[config.mk]
export PLATFORM = asap7
export DESIGN_NAME = pifo_reg_array
export DESIGN_NICKNAME = d
export VERILOG_FILES = /design/src/rtl/pifo_pkg.sv /design/src/rtl/prio_enc.sv /design/src/rtl/pifo_reg_array.sv
export SDC_FILE = /design/constraint.sdc
export NUM_CORES = 1
export LEC_CHECK = 0
export BUFFER_PORTS_ARGS = -buffer_cell BUFx2_ASAP7_75t_R
export CELL_PAD_IN_SITES_DETAIL_PLACEMENT = 0
export CELL_PAD_IN_SITES_GLOBAL_PLACEMENT = 2
export CORE_UTILIZATION = 37
export CORNER = TC
export CTS_CLUSTER_DIAMETER = 40
export CTS_CLUSTER_SIZE = 25
export DETAILED_ROUTE_END_ITERATION = 12
export PLACE_DENSITY_LB_ADDON = 0.1
export REMOVE_ABC_BUFFERS = 1
export SETUP_SLACK_MARGIN = 20.0
export SLEW_MARGIN = 20
export SYNTH_ARGS = -nofsm -noshare
export SYNTH_HDL_FRONTEND = slang
export SYNTH_SLANG_ARGS = --single-unit
[constraint.sdc]
# times in ps, capacitances in fF
create_clock -name clk -period 660 [get_ports clk]
set_input_delay 132 -clock clk [delete_from_list [all_inputs] [get_ports clk]]
set_output_delay 132 -clock clk [all_outputs]
set_load 2 [all_outputs]
[src/rtl/pifo_pkg.sv]
// Shared PIFO helpers: index-width function and flat-vector slice macros
// used by the register array and the max-selection stages.

`ifndef PIFO_PKG_MACROS
`define PIFO_PKG_MACROS
// Field i of a flat vector made of equal-width fields (field 0 at the LSBs).
`define PIFO_SLICE(vec, i, w) vec[((i) + 1) * (w) - 1 -: (w)]
`endif

package pifo_pkg;

  // Smallest n such that 2**n >= value (returns 1 for value <= 2).
  function automatic int unsigned clog2(input int unsigned value);
    int unsigned n;
    n = 1;
    while ((32'd1 << n) < value) begin
      n = n + 1;
    end
    return n;
  endfunction

endpackage

[src/rtl/prio_enc.sv]
// Lowest-zero finder: returns the index of the lowest clear bit of vld.

module prio_enc
  import pifo_pkg::*;
#(
  parameter int unsigned WIDTH = 4,
  parameter int unsigned IDX_W = clog2(WIDTH)
) (
  input  logic [WIDTH-1:0] vld,
  output logic [IDX_W-1:0] free_idx,
  output logic             found
);

  // Scan from the top down so the lowest free slot is the last one written.
  always_comb begin
    free_idx = '0;
    found    = 1'b0;
    for (int unsigned i = WIDTH; i > 0; i--) begin
      if (!vld[i-1]) begin
        free_idx = IDX_W'(i - 1);
        found    = 1'b1;
      end
    end
  end

endmodule

[src/rtl/pifo_reg_array.sv]
// Register storage feeding the PIFO max-selection tree. Accepts entries on a
// valid/ready port, removes the tree-selected slot on dequeue and returns
// its rank/metadata one cycle later.

module pifo_reg_array
  import pifo_pkg::*;
#(
  parameter int unsigned REG_WIDTH  = 4,
  parameter int unsigned DATA_WIDTH = 8,
  parameter int unsigned META_WIDTH = 10,
  parameter int unsigned IDX_WIDTH  = 2
) (
  input  logic                             clk,
  input  logic                             rst,
  input  logic                             ins_vld,
  output logic                             ins_rdy,
  input  logic [DATA_WIDTH-1:0]            ins_data,
  input  logic [META_WIDTH-1:0]            ins_meta,
  input  logic                             deq_req,
  output logic                             deq_rdy,
  output logic                             deq_vld,
  output logic [DATA_WIDTH-1:0]            deq_data,
  output logic [META_WIDTH-1:0]            deq_meta,
  output logic [REG_WIDTH*DATA_WIDTH-1:0]  data_out,
  output logic [REG_WIDTH*META_WIDTH-1:0]  meta_out,
  output logic [REG_WIDTH*IDX_WIDTH-1:0]   idx_out,
  output logic [REG_WIDTH-1:0]             vld_out,
  input  logic [IDX_WIDTH-1:0]             sel_idx,
  input  logic                             sel_vld,
  output logic [IDX_WIDTH:0]               count
);

  logic [DATA_WIDTH-1:0] data_q [REG_WIDTH];
  logic [META_WIDTH-1:0] meta_q [REG_WIDTH];
  logic [REG_WIDTH-1:0]  vld_q;
  logic [IDX_WIDTH:0]    count_q;

  logic [IDX_WIDTH-1:0]  free_idx;
  logic                  free_found;
  logic                  full;
  logic                  ins_fire;
  logic                  deq_fire;

  // Free slot is chosen from pre-edge vld, so a slot freed this cycle is not reused.
  prio_enc #(
    .WIDTH (REG_WIDTH),
    .IDX_W (IDX_WIDTH)
  ) u_prio_enc (
    .vld      (vld_q),
    .free_idx (free_idx),
    .found    (free_found)
  );

  assign full     = (count_q == (IDX_WIDTH + 1)'(REG_WIDTH));
  assign ins_rdy  = !full;
  assign deq_rdy  = sel_vld && vld_q[sel_idx];
  assign ins_fire = ins_vld && ins_rdy && free_found;
  assign deq_fire = deq_req && deq_rdy;
  assign vld_out  = vld_q;
  assign count    = count_q;

  // Flatten slot registers straight onto the tree-facing buses.
  always_comb begin
    data_out = '0;
    meta_out = '0;
    idx_out  = '0;
    for (int unsigned i = 0; i < REG_WIDTH; i++) begin
      `PIFO_SLICE(data_out, i, DATA_WIDTH) = data_q[i];
      `PIFO_SLICE(meta_out, i, META_WIDTH) = meta_q[i];
      `PIFO_SLICE(idx_out, i, IDX_WIDTH)   = IDX_WIDTH'(i);
    end
  end

  // Slot storage, occupancy, occupancy count and registered dequeue output.
  always_ff @(posedge clk) begin
    if (rst) begin
      for (int unsigned i = 0; i < REG_WIDTH; i++) begin
        data_q[i] <= '0;
        meta_q[i] <= '0;
      end
      vld_q    <= '0;
      count_q  <= '0;
      deq_vld  <= 1'b0;
      deq_data <= '0;
      deq_meta <= '0;
    end else begin
      // Insert and dequeue never target the same slot: one is free, the other occupied.
      if (ins_fire) begin
        data_q[free_idx] <= ins_data;
        meta_q[free_idx] <= ins_meta;
        vld_q[free_idx]  <= 1'b1;
      end
      if (deq_fire) begin
        vld_q[sel_idx] <= 1'b0;
        deq_data       <= data_q[sel_idx];
        deq_meta       <= meta_q[sel_idx];
      end
      deq_vld <= deq_fire;
      case ({ins_fire, deq_fire})
        2'b10:   count_q <= count_q + 1'b1;
        2'b01:   count_q <= count_q - 1'b1;
        default: count_q <= count_q;
      endcase
    end
  end

endmodule

## Yosys cells after proc, flatten, opt, wreduce, memory -nomap -nowiden

Memories as Yosys holds them, arrays and structs flattened. A register that Yosys moved wholly into a read port is not among the register bits.
Cells that the tools add are included.

| storage, ports and cells | value |
|---|---|
| RAM bits | 72 |
| input port bits | 25 |
| word-level logic and storage cells | 56 |
| flip-flop bits (word level) | 8 |
| memories kept | 2 |
| output and inout port bits | 108 |

| cells by class | value |
|---|---|
| magnitude comparators | 4 |
| muxes and demuxes | 29 |
| equal/unequal tests | 3 |
| bitwise gates (word level) | 3 |
| reduce and logical (&&, ||, !) cells | 10 |
| add/subtract/negate cells | 2 |

Memory list:

| memory | depth | bits a word | rd ports | clocked after memory_dff | wr ports | line | text |
|---|---|---|---|---|---|---|---|
| meta_q | 4 | 10 | 5 | 1 | 4 | pifo_reg_array.sv:34 | `logic [META_WIDTH-1:0] meta_q [REG_WIDTH];` |
| data_q | 4 | 8 | 5 | 1 | 4 | pifo_reg_array.sv:33 | `logic [DATA_WIDTH-1:0] data_q [REG_WIDTH];` |

Operators by type and width:

| kind | number |
|---|---|
| $mux W1 | 14 |
| $mux W2 | 6 |
| $mux W4 | 3 |
| $mux W10 | 1 |
| $reduce_or A10 Y1 | 1 |
| $mux W8 | 1 |
| $reduce_or A8 Y1 | 1 |
| $logic_and A1 B1 Y1 | 6 |
| $lt A2 B3 Y1 const B | 2 |
| $pmux W3 S2 | 1 |
| $and A4 B4 Y4 | 1 |
| $demux W1 S2 | 2 |
| $ge A2 B1 Y1 const B | 2 |
| $not A4 Y4 | 1 |
| $or A4 B4 Y4 | 1 |
| $add A3 B1 Y3 const B | 1 |
| $eq A3 B3 Y1 const B | 1 |
| $sub A3 B1 Y3 const B | 1 |
| $bmux W1 S2 | 1 |
| $eq A2 B1 Y1 const B | 1 |
| $eq A2 B2 Y1 const B | 1 |
| $reduce_bool A2 Y1 | 1 |
| $logic_not A1 Y1 | 1 |

## Longest topological paths before layout

Gate-level depths: netlist (run 1).

| depth | value |
|---|---|
| word-level depth | 13 |
| depth in mapped cells | 7 |
| mapped depth without buffers | 5 |

## Modules after synthesis

A second synthesis (run 1) with hierarchy kept.

| second synthesis, totals | value |
|---|---|
| cell total of the unflattened synthesis | 579 |
| area, all modules | 69.153 um^2 |

Modules (own cells, without submodules):

| module | cells an instance | area an instance (um^2) | times used | seq. area each (um^2) |
|---|---|---|---|---|
| pifo_reg_array | 572 | 68.584 | 1 | 28.577 |
| prio_enc | 7 | 0.569 | 1 | 0.000 |

## Least setup slack after synthesis (run 1)

Ideal clock, no wire load.

| timing | value |
|---|---|
| kind | input port to output port |
| from | in sel_idx[1] |
| to | out deq_rdy |
| buffers on the path | 1 |
| stages | 4 |
| path slack | 290.1 ps |
| arrival time | 237.9 ps |
| data required time | 528.0 ps |
| path through | BUFx2 > NAND2x1 > OA211x2 > OA21x2 |

| between the ends | value |
|---|---|
| word-level cells in the longest chain between the ends | 3 |

RTL lines:

| element | line | text |
|---|---|---|
| from (decl) | pifo_reg_array.sv:28 | `input logic [IDX_WIDTH-1:0] sel_idx,` |
| $bmux W1 S2 | pifo_reg_array.sv:56 | `assign deq_rdy = sel_vld && vld_q[sel_idx];` |
| $mux W1 (implied by the code) | pifo_reg_array.sv:56 |  |
| $logic_and A1 B1 Y1 | pifo_reg_array.sv:56 |  |
| to (decl) | pifo_reg_array.sv:20 | `output logic deq_rdy,` |

Every way passes these cells. The select of a mux whose other input is x is not followed.

## Final worst setup path (run 1)

| timing | value |
|---|---|
| from | in sel_idx[0] |
| to | out deq_rdy |

Same word-level chain as after synthesis.

==> results of run 1 <==
## logic make-up after synthesis
group	Yosys count	synth area share
compound gates	166	0.292
buf+inv	151	0.124
simple gates	115	0.155
flops	98	0.423
xor+xnor	2	0.00474
other cells	2	0.00129
## layer usage
metal | track usage | vias up | routed length, um
M7 | 0 | - | 0
M6 | 0 | 0 | 0
M5 | 0.0233 | 0 | 69
M4 | 0.0365 | 82 | 150
M3 | 0.167 | 281 | 780
M2 | 0.177 | 2700 | 650
M1 | - | 1959 | -
## path summary, 6_finish.rpt
check	from	endpoint	slack, ps	cells after the start
setup reg to reg	count[0]	meta_q[2][2]	272	6
hold reg to reg	deq_meta[1]	deq_meta[1]	65	2
hold / removal	deq_meta[1]	deq_meta[1]	65	2
setup / recovery	sel_idx[0]	deq_rdy	195	6
## placed cells by master (no fill, tap or decap), types with 5 or more instances in the layout
master,netlist,final
AND2x2,5,5
OAI21x1,37,37
AND3x1,20,20
OA21x2,40,40
INVx1,102,102
AO22x1,27,27
BUFx2,37,125
DFFHQNx1,98,98
BUFx4,0,9
OA211x2,40,40
BUFx3,6,6
NAND2x1,59,59
OR3x1,20,20
AO22x2,10,10
## power by group
group | internal [uW] | total (uW) | switching, uW
registers | 188 | 195 | 7.20
logic | 30.5 | 66.6 | 36.0
clock network | 50.6 | 107 | 56.7
total | 269 | 369 | 99.9
## through the flow
stage	cells	setup WS, ps	utilization	area, sq um	hold WS [ps]
2_1_floorplan	494	210	-	64.1	63.6
3_3_place_gp	723	164	0.431	76.7	65.3
3_5_place_dp	723	160	0.431	76.7	64.8
4_1_cts	738	195	0.441	78.5	65.0
5_1_grt	738	186	0.441	78.5	66.3
6_report	738	195	0.441	78.5	64.8
## flip-flops by register name, indices dropped and copies added, names as in the netlist
register  count
deq_vld       1
deq_data      8
data_q       32
deq_meta     10
vld_out       4
meta_q       40
count         3
## worst reg2reg max path, stage by stage (launching register included)
cell and delay, ps:
DFFHQNx1 74, AND2x4 36, AO21x2 35, OR5x1 104, BUFx3 79, OAI21x1 24
OA21x2 25
## area by class of cell
cell class | count | area (sq um) | share of cell area
tie cells | 8 | 0.350 | 0.00446
inverters | 105 | 4.64 | 0.0590
repair buffers | 131 | 9.71 | 0.124
multi-input cells | 283 | 30.6 | 0.389
flip-flops and latches | 98 | 28.6 | 0.364
well taps | 98 | 2.86 | 0.0364
clock buffers | 15 | 1.84 | 0.0234
==> qor.yml, run 1 <==
async_flop_share: 0
period_needed_ps: 465
fmax_mhz: 2150
initial_core_util: 0.380
path_common_cell: "BUFx2"
max_slew.worst_pin.slew_ps: 218
crit_fanout: 21
ir_worst_vdd_v: 0.00166
cts_inserted_buffers: 9
finalHoldViolCount: 0
hpwlAfterDp_mm: 1.14
yosys_warnings: 1
synth_top_cell_by_area: "DFFHQNx1"
ant_nets: 0
fin_nets: 661
grt_pass1_vias: 4587
hold_buffers: 0
grt-ovfl-total: 0
cts_tree: "done"
place.port_buffers: 124
clockBufferDepth: 2
worst-setup-path-type: "in -> out"
skew_ps: 4.42
slowest_stage: "OA211x2"
status: "completed"
drt_iter0_drc: 92
clock_latency_ps: 66
cp-end-kind: "primary output"
crit_buf_inv: 4
clock_sinks: 98
synth.area.top_cells: "DFFHQNx1, NAND2x1, OA211x2, INVx1, OAI21x1"
cts_setup_buffers: 0
min_path_type: "reg -> reg"
htreeDepth: 3
grt_start_max_net_pins: 76
ys_ff_latch: 98
gp_congestion: 0.557
rsz0062_at_grt: "false"
synth_top_flop_cell: "DFFHQNx1"
drive_above_1_share: 0.392
finalMaxSlewViolations: 0
synth_cell_types: 33
maxCapViolations: 0
p_per_area_nw_per_um2: 4690
cellLeakagePower_uw: 0.0717
fin_crit_sh: 0.704
rows: 49
n_fill_cell: 966
grt_pass1_wl_mm: 2.50
setup_viol_count_final: 0
die-area_sq_um: 241
ios: 133
post_drt_via_cell_ratio: 6.80
coreArea_sq_um: 178
path_delay_family: "buffers and inverters"
yosysMostFrequentCell: "INVx1"
root_buffer: "BUFx4"
wl_per_cell_um: 2.24
drc_errors: 0
n_antenna_cell: 0
max-slew-margin-rel: 0.320
chipHeight_um: 15.5
synth_area_sq_um: 67.6
fp.dieW_um: 15.5
area_growth_pct: 16.1
crit_arrival_ps: 333
synth.top_cells.by_count: "INVx1, DFFHQNx1, NAND2x1"
vias: 5022
cp_cell_sequence: "BUFx2, INVx1, BUFx3, OA211x2, OA21x2, BUFx2"
fin_tns_setup_ps: 0
power_uw: 369
syn_avg_cell_area_sq_um: 0.127
synth_cells: 534
grt_util_all_layers: 0.0829
synth_seq_area_share: 0.423
yosysTopAreaCellShare: 0.423
cts_resized: 0
startpoint_type: "primary input"
slowest_delay_ps: 52
dr.pass1.iters: 3
drt-total-wl_mm: 1.65
worstPathRequired_ps: 528
clk_pin_slew_ps: 28
Note: power is estimated with default switching activity, not from simulation.
==> run 2, diff against run 1 <==
--- a/config.mk
+++ b/config.mk
@@ -8,7 +8,7 @@
 export BUFFER_PORTS_ARGS = -buffer_cell BUFx2_ASAP7_75t_R
 export CELL_PAD_IN_SITES_DETAIL_PLACEMENT = 0
 export CELL_PAD_IN_SITES_GLOBAL_PLACEMENT = 2
-export CORE_UTILIZATION = 37
+export CORE_UTILIZATION = 34
 export CORNER = TC
 export CTS_CLUSTER_DIAMETER = 40
 export CTS_CLUSTER_SIZE = 25
==> constraint.sdc (replaced) <==
# times in ps, capacitances in fF
create_clock -name clk -period 440 [get_ports clk]
set_input_delay 88 -clock clk [delete_from_list [all_inputs] [get_ports clk]]
set_output_delay 88 -clock clk [all_outputs]
set_load 2 [all_outputs]
==> run 2 against run 1 <==
  * Non-clock buffer count increased by 3
  * Setup slack got worse by 110 ps
  * Sequential power increased by 50%
  * Design area increased by 0.56%
  * First-iteration DRC count decreased by 47%
  * Utilization decreased by 3.3 points
  * Sequential cell count unchanged
  * Combinational power increased by 49%
  * Global-route usage decreased by 0.43 points
  * Power increased by 46%
  * Clock power increased by 36%
  * Final cell count increased by 1.1%
  * Largest cell class unchanged
  * Largest power group unchanged
  * Highest routed layer unchanged
==> qor.yml, run 2 (same netlist as run 1, synthesis figures left out) <==
status: "completed"
htreeDepth: 3  # unchanged
vias: 5101  # +1.6%
r2r-start: "count[0]"
crit_buf_inv: 2  # -2
min_path_type: "in -> reg"
p_per_area_nw_per_um2: 6800  # +45%
setup_viol_count_final: 0  # unchanged
worst-setup-path-type: "reg -> out"
gp_congestion: 0.534  # -4.1%
grt_util_all_layers: 0.0785  # -0.00432
period_needed_ps: 350
root_buffer: "BUFx4"
cellLeakagePower_uw: 0.0718  # +0.26%
worstPathRequired_ps: 352  # -176 ps
grt_start_max_net_pins: 68  # -11%
crit_arrival_ps: 262  # -71 ps
top_register: "meta_q"
design_area_sq_um: 79.0  # +0.56%
drt-total-wl_mm: 1.70  # +2.9%
path_delay_family: "flip-flops"
fin_crit_sh: 0.795
rsz0062_at_grt: "false"
skew_ps: 4.53  # +0.105 ps
drt_iter0_drc: 49  # -47%
worstHoldStart: "ins_data[7]"
ir_worst_vdd_v: 0.00164  # -1.4%
whs_ps: 40.0  # -24.8 ps
place.port_buffers: 124  # unchanged
grt_pass1_vias: 4628  # +0.89%
die-area_sq_um: 259  # +7.7%
cts_inserted_buffers: 9  # unchanged
fmax_mhz: 2860
final_common_cell: "BUFx2"
rows: 51  # +4.1%
coreArea_sq_um: 193  # +8.7%
cp-startpoint: "vld_out[1]"
initial_core_util: 0.350  # -0.0304
slowest_delay_ps: 83  # +31 ps
cts_resized: 0  # unchanged
crit_fanout: 7  # -67%
drc_errors: 0  # unchanged
finalMaxSlewViolations: 0  # unchanged
area_growth_pct: 16.7
clk_pin_slew_ps: 31  # +3 ps
clockBufferDepth: 2  # unchanged
n_fill_cell: 1063  # +10%
clock_latency_ps: 67  # about the same
grt_pass1_wl_mm: 2.54  # +1.5%
wl_per_cell_um: 2.28  # +1.8%
clock_sinks: 98  # unchanged
cts_tree: "done"
cts_setup_buffers: 0  # unchanged
startpoint_type: "flop"
dr.pass1.iters: 3  # unchanged
top_regs: "meta_q: 40 flops, data_q: 32 flops, deq_meta: 10 flops"
drive_above_1_share: 0.396  # +0.00378
grt-ovfl-total: 0  # unchanged
hold_buffers: 0  # unchanged
chipHeight_um: 16.1  # +3.8%
slowest_stage: "DFFHQNx1"
fp.dieW_um: 16.1  # +3.8%
max_slew.worst_pin.slew_ps: 119  # -98.7 ps
ios: 133  # unchanged
finalHoldViolCount: 0  # unchanged
cp-end-kind: "primary output"
post_drt_via_cell_ratio: 6.84  # +0.48%
cp_cell_sequence: "INVx2, OA211x2, OA21x2, BUFx2"
place_area_sq_um: 77.2  # +0.65%
largest_reg_flops: 40  # unchanged
n_antenna_cell: 0  # unchanged
ant_nets: 0  # unchanged
fin_nets: 664  # +0.45%
hpwlAfterDp_mm: 1.15  # +0.44%
fin_tns_setup_ps: 0  # unchanged
layout_common_cells: "BUFx2, INVx1, DFFHQNx1"
maxCapViolations: 0  # unchanged
max-slew-margin-rel: 0.628  # +0.308
[run 2: changes by cell type in the layout (fill, tap and decap cells not counted)]
cell	delta
BUFx3	+1
CKINVDCx6p67	+1
BUFx10	-3
INVx5	+1
INVx3	+3
BUFx6f	+2
BUFx4f	-1
[run 2: worst reg2reg max path, stage by stage, from the launching register on]
cell      delay [ps]
DFFHQNx1          76
AND2x4            36
AO21x2            35
OR3x1             72
BUFx6f            52
OAI21x1           15
OA21x2            24
[run 2: area by class of cell]
| class | instances | area, sq um | share of cell area |
|---|---|---|---|
| clock buffer | 11 | 1.11 | 0.0140 |
| clock inverter | 5 | 0.671 | 0.00849 |
| inverter | 105 | 4.64 | 0.0587 |
| multi-input combinational | 283 | 30.6 | 0.387 |
| sequential | 98 | 28.6 | 0.362 |
| tap | 102 | 2.97 | 0.0377 |
| tie | 8 | 0.350 | 0.00443 |
| timing repair buffer | 134 | 10.1 | 0.128 |
[run 2: power by group]
part           switching [uW]  leakage, uW  total, uW  internal (uW)
clock network            95.7      0.00181        146           49.9
registers                10.9       0.0217        292            281
logic                    54.0       0.0483       99.5           45.5
[run 2: per-layer routing]
| layer | GRT usage | wire, um | part of all wire | vias to the layer above |
|---|---|---|---|---|
| M4 | 0.0289 | 144 | 0.085 | 72 |
| M2 | 0.179 | 704 | 0.41 | 2792 |
| M6 | 0 | 0 | 0 | 0 |
| M3 | 0.151 | 777 | 0.46 | 271 |
| M5 | 0.0260 | 72 | 0.042 | 0 |
| M1 | - | - | - | 1966 |
| M7 | 0 | 0 | 0 | - |
[run 2: stage by stage]
step	setup WS [ps]	utilization	total power [uW]	cells
3_3_place_gp	79.6	0.399	404	730
6_report	90.0	0.408	537	746
2_1_floorplan	33.7	-	367	494
3_5_place_dp	77.5	0.399	405	730
4_1_cts	87.1	0.408	542	746
5_1_grt	78.3	0.408	554	746
[run 2: path summary, 6_finish.rpt]
check                               endpoint  slack (ps)  cells past startpoint
worst max-delay path                 deq_rdy          90                      4
worst min-delay path            data_q[3][7]          40                      2
worst max register to register  meta_q[0][7]         121                      6
worst min register to register   deq_data[1]          64                      2
==> run 3, diff against run 2 <==
--- a/config.mk
+++ b/config.mk
@@ -8,7 +8,7 @@
 export BUFFER_PORTS_ARGS = -buffer_cell BUFx2_ASAP7_75t_R
 export CELL_PAD_IN_SITES_DETAIL_PLACEMENT = 0
 export CELL_PAD_IN_SITES_GLOBAL_PLACEMENT = 2
-export CORE_UTILIZATION = 34
+export CORE_UTILIZATION = 31
 export CORNER = TC
 export CTS_CLUSTER_DIAMETER = 40
 export CTS_CLUSTER_SIZE = 25
==> constraint.sdc (replaced) <==
# times in ps, capacitances in fF
create_clock -name clk -period 290 [get_ports clk]
set_input_delay 58 -clock clk [delete_from_list [all_inputs] [get_ports clk]]
set_output_delay 58 -clock clk [all_outputs]
set_load 2 [all_outputs]
==> run 3 against run 2 <==
  * Utilization decreased by 1.9 points
  * Sequential power rose by 51%
  * Clock skew grew 0.20 ps
  * Highest routed layer unchanged
==> qor.yml, run 3 (same netlist as run 1, synthesis figures left out) <==
top_regs: "meta_q: 40 flops, data_q: 32 flops, deq_meta: 10 flops"
skew_ps: 4.73  # +0.196 ps
worstPathRequired_ps: 232  # -120 ps
multi_input_area_sq_um: 30.6  # about the same
grt_pass1_vias: 4848  # +4.8%
dp.cells: 753  # +3.2%
htreeDepth: 3  # unchanged
drt_iter0_drc: 68  # +39%
hpwlAfterDp_mm: 1.26  # +10%
grt-ovfl-total: 0  # unchanged
rsz0062_at_grt: "true"
finalHoldViolCount: 0  # unchanged
worstReg2RegEnd: "meta_q[0][8]"
pwr-share-seq: 0.499  # -0.045
place.port_buffers: 124  # unchanged
ios: 133  # unchanged
drive_above_1_share: 0.433  # +0.0374
fmax_mhz: 3540
cp-startpoint: "vld_out[2]"
startpoint_type: "flop"
clock_sinks: 98  # unchanged
die-area_sq_um: 281  # +8.5%
rows: 54  # +5.9%
hold_path_depth: 2  # unchanged
setup_slack_ps: 7.18  # -82.9 ps
grt_util_all_layers: 0.0777  # -0.000878
wl_per_cell_um: 2.35  # +3.3%
min_to: "meta_q[3][2]"
finalMaxSlewViolations: 0  # unchanged
pwr-share-clk: 0.302  # +0.031
fin_nets: 703  # +5.9%
gp_congestion: 0.544  # +1.8%
vias: 5301  # +3.9%
n_fill_cell: 1137  # +7.0%
fin_crit_sh: 0.975
largest_reg_flops: 40  # unchanged
r2r_setup_slack_ps: 16  # -105 ps
r2r_cells: 7  # +1
ir_worst_vdd_v: 0.00293  # +79%
clock_latency_ps: 66  # about the same
power_switching_uw: 243  # +51%
slowest_stage: "DFFHQNx1"
layout_common_cells: "BUFx2, INVx1, DFFHQNx1"
seqCellArea_sq_um: 28.6  # unchanged
max-slew-margin-rel: 0.714  # +0.0853
cellLeakagePower_uw: 0.0807  # +12%
top_register: "meta_q"
p_sw_frac: 0.275  # -0.0240
cp-end-kind: "primary output"
period_needed_ps: 283
p_per_area_nw_per_um2: 10600  # +55%
n_antenna_cell: 0  # unchanged
setup_viol_count_final: 0  # unchanged
combPwrFrac: 0.200  # +0.015
instances_no_fill: 791  # +6.0%
slowest_delay_ps: 61  # -22 ps
drt-total-wl_mm: 1.86  # +9.5%
cp_cell_sequence: "NAND2x1, OA211x2, OA21x2, BUFx3"
status: "completed"
maxCapViolations: 0  # unchanged
ant_nets: 0  # unchanged
grt_start_max_net_pins: 32  # -53%
root_buffer: "BUFx4"
final_common_cell: "BUFx2"
area_growth_pct: 23.7
r2r-start: "count[0]"
initial_core_util: 0.315  # -0.0352
worstHoldStart: "ins_meta[2]"
crit_arrival_ps: 225  # -37 ps
crit_buf_inv: 1  # -1
chipHeight_um: 16.8  # +4.1%
path_delay_family: "compound AO/OA/AOI/OAI gates"
intPower_uw: 641  # +70%
max_slew.worst_pin.slew_ps: 91.7  # -27.3 ps
coreArea_sq_um: 215  # +11%
grt_pass1_wl_mm: 2.69  # +5.9%
min_path_type: "in -> reg"
dp_worst_setup_slack_ps: 11.8  # -65.8 ps
crit_fanout: 3  # -4
post_drt_via_cell_ratio: 6.70  # -2.0%
cts_inserted_buffers: 9  # unchanged
clockBufferDepth: 2  # unchanged
clk_pin_slew_ps: 29  # -2 ps
worst-setup-path-type: "reg -> out"
dr.pass1.iters: 3  # unchanged
fp.dieW_um: 16.8  # +4.1%
drc_errors: 0  # unchanged
cts_tree: "done"
[run 3: cell types whose count changed in the layout (fill, tap and decap cells not counted), sizes merged]
cell and change:
CKINVDC -1, INV -3, BUF +43
[run 3: per-layer routing]
| metal | vias up | global-route usage | wire length, um |
|---|---|---|---|
| M1 | 2044 | - | - |
| M2 | 2895 | 0.181 | 793 |
| M3 | 281 | 0.151 | 875 |
| M4 | 81 | 0.0211 | 119 |
| M5 | 0 | 0.0265 | 72 |
| M6 | 0 | 0 | 0 |
| M7 | - | 0 | 0 |
[run 3: layout make-up]
class / count / share of cell area
well taps: 108 / 0.0376
multi-input cells: 283 / 0.366
inverters: 105 / 0.0554
flip-flops and latches: 98 / 0.341
repair buffers: 173 / 0.171
clock buffers: 15 / 0.0235
clock inverters: 1 / 0.00122
tie cells: 8 / 0.00418
[run 3: what timing repair did]
| item | in CTS | in global routing |
|---|---|---|
| setup buffers | 5 | 8 |
| endpoints found under the setup margin | 16 | 41 |
| pin swaps | 5 | 4 |
| hold buffers | 0 | 0 |
| resized for setup | 9 | 16 |
| cloned | 4 | 5 |
[run 3: worst max-delay path by stage]
stage                             end  cells after the start
final                         deq_rdy                      4
after global routing          deq_rdy                      4
after CTS                     deq_rdy                      4
after detailed placement  deq_meta[4]                      7
after global placement    deq_meta[8]                      7
after floorplan              count[1]                      5
[run 3: stage by stage]
stage	TNS [ps]	hold WS, ps	power (uW)	utilization	area (sq um)
3_5_place_dp	0	65.5	621	0.368	79.1
6_report	0	11.9	884	0.389	83.7
3_3_place_gp	0	65.3	621	0.368	79.1
5_1_grt	-2.31	5.55	911	0.389	83.7
4_1_cts	0	9.09	877	0.382	82.1
2_1_floorplan	-4017	55.4	557	-	64.1
[run 3: power groups by stage]
stage          sequential (uW)  combinational [uW]  clock [uW]
2_1_floorplan              459                97.8           0
3_3_place_gp               458                 162           0
3_5_place_dp               459                 163           0
4_1_cts                    441                 166         271
5_1_grt                    442                 186         282
6_report                   441                 176         267
[run 3: worst reg2reg max path: cells and delay by family (launching register included)]
family	cells	stage delay [ps]
simple gates	2	79
compound gates	3	67
buf+inv	2	55
flops	1	61
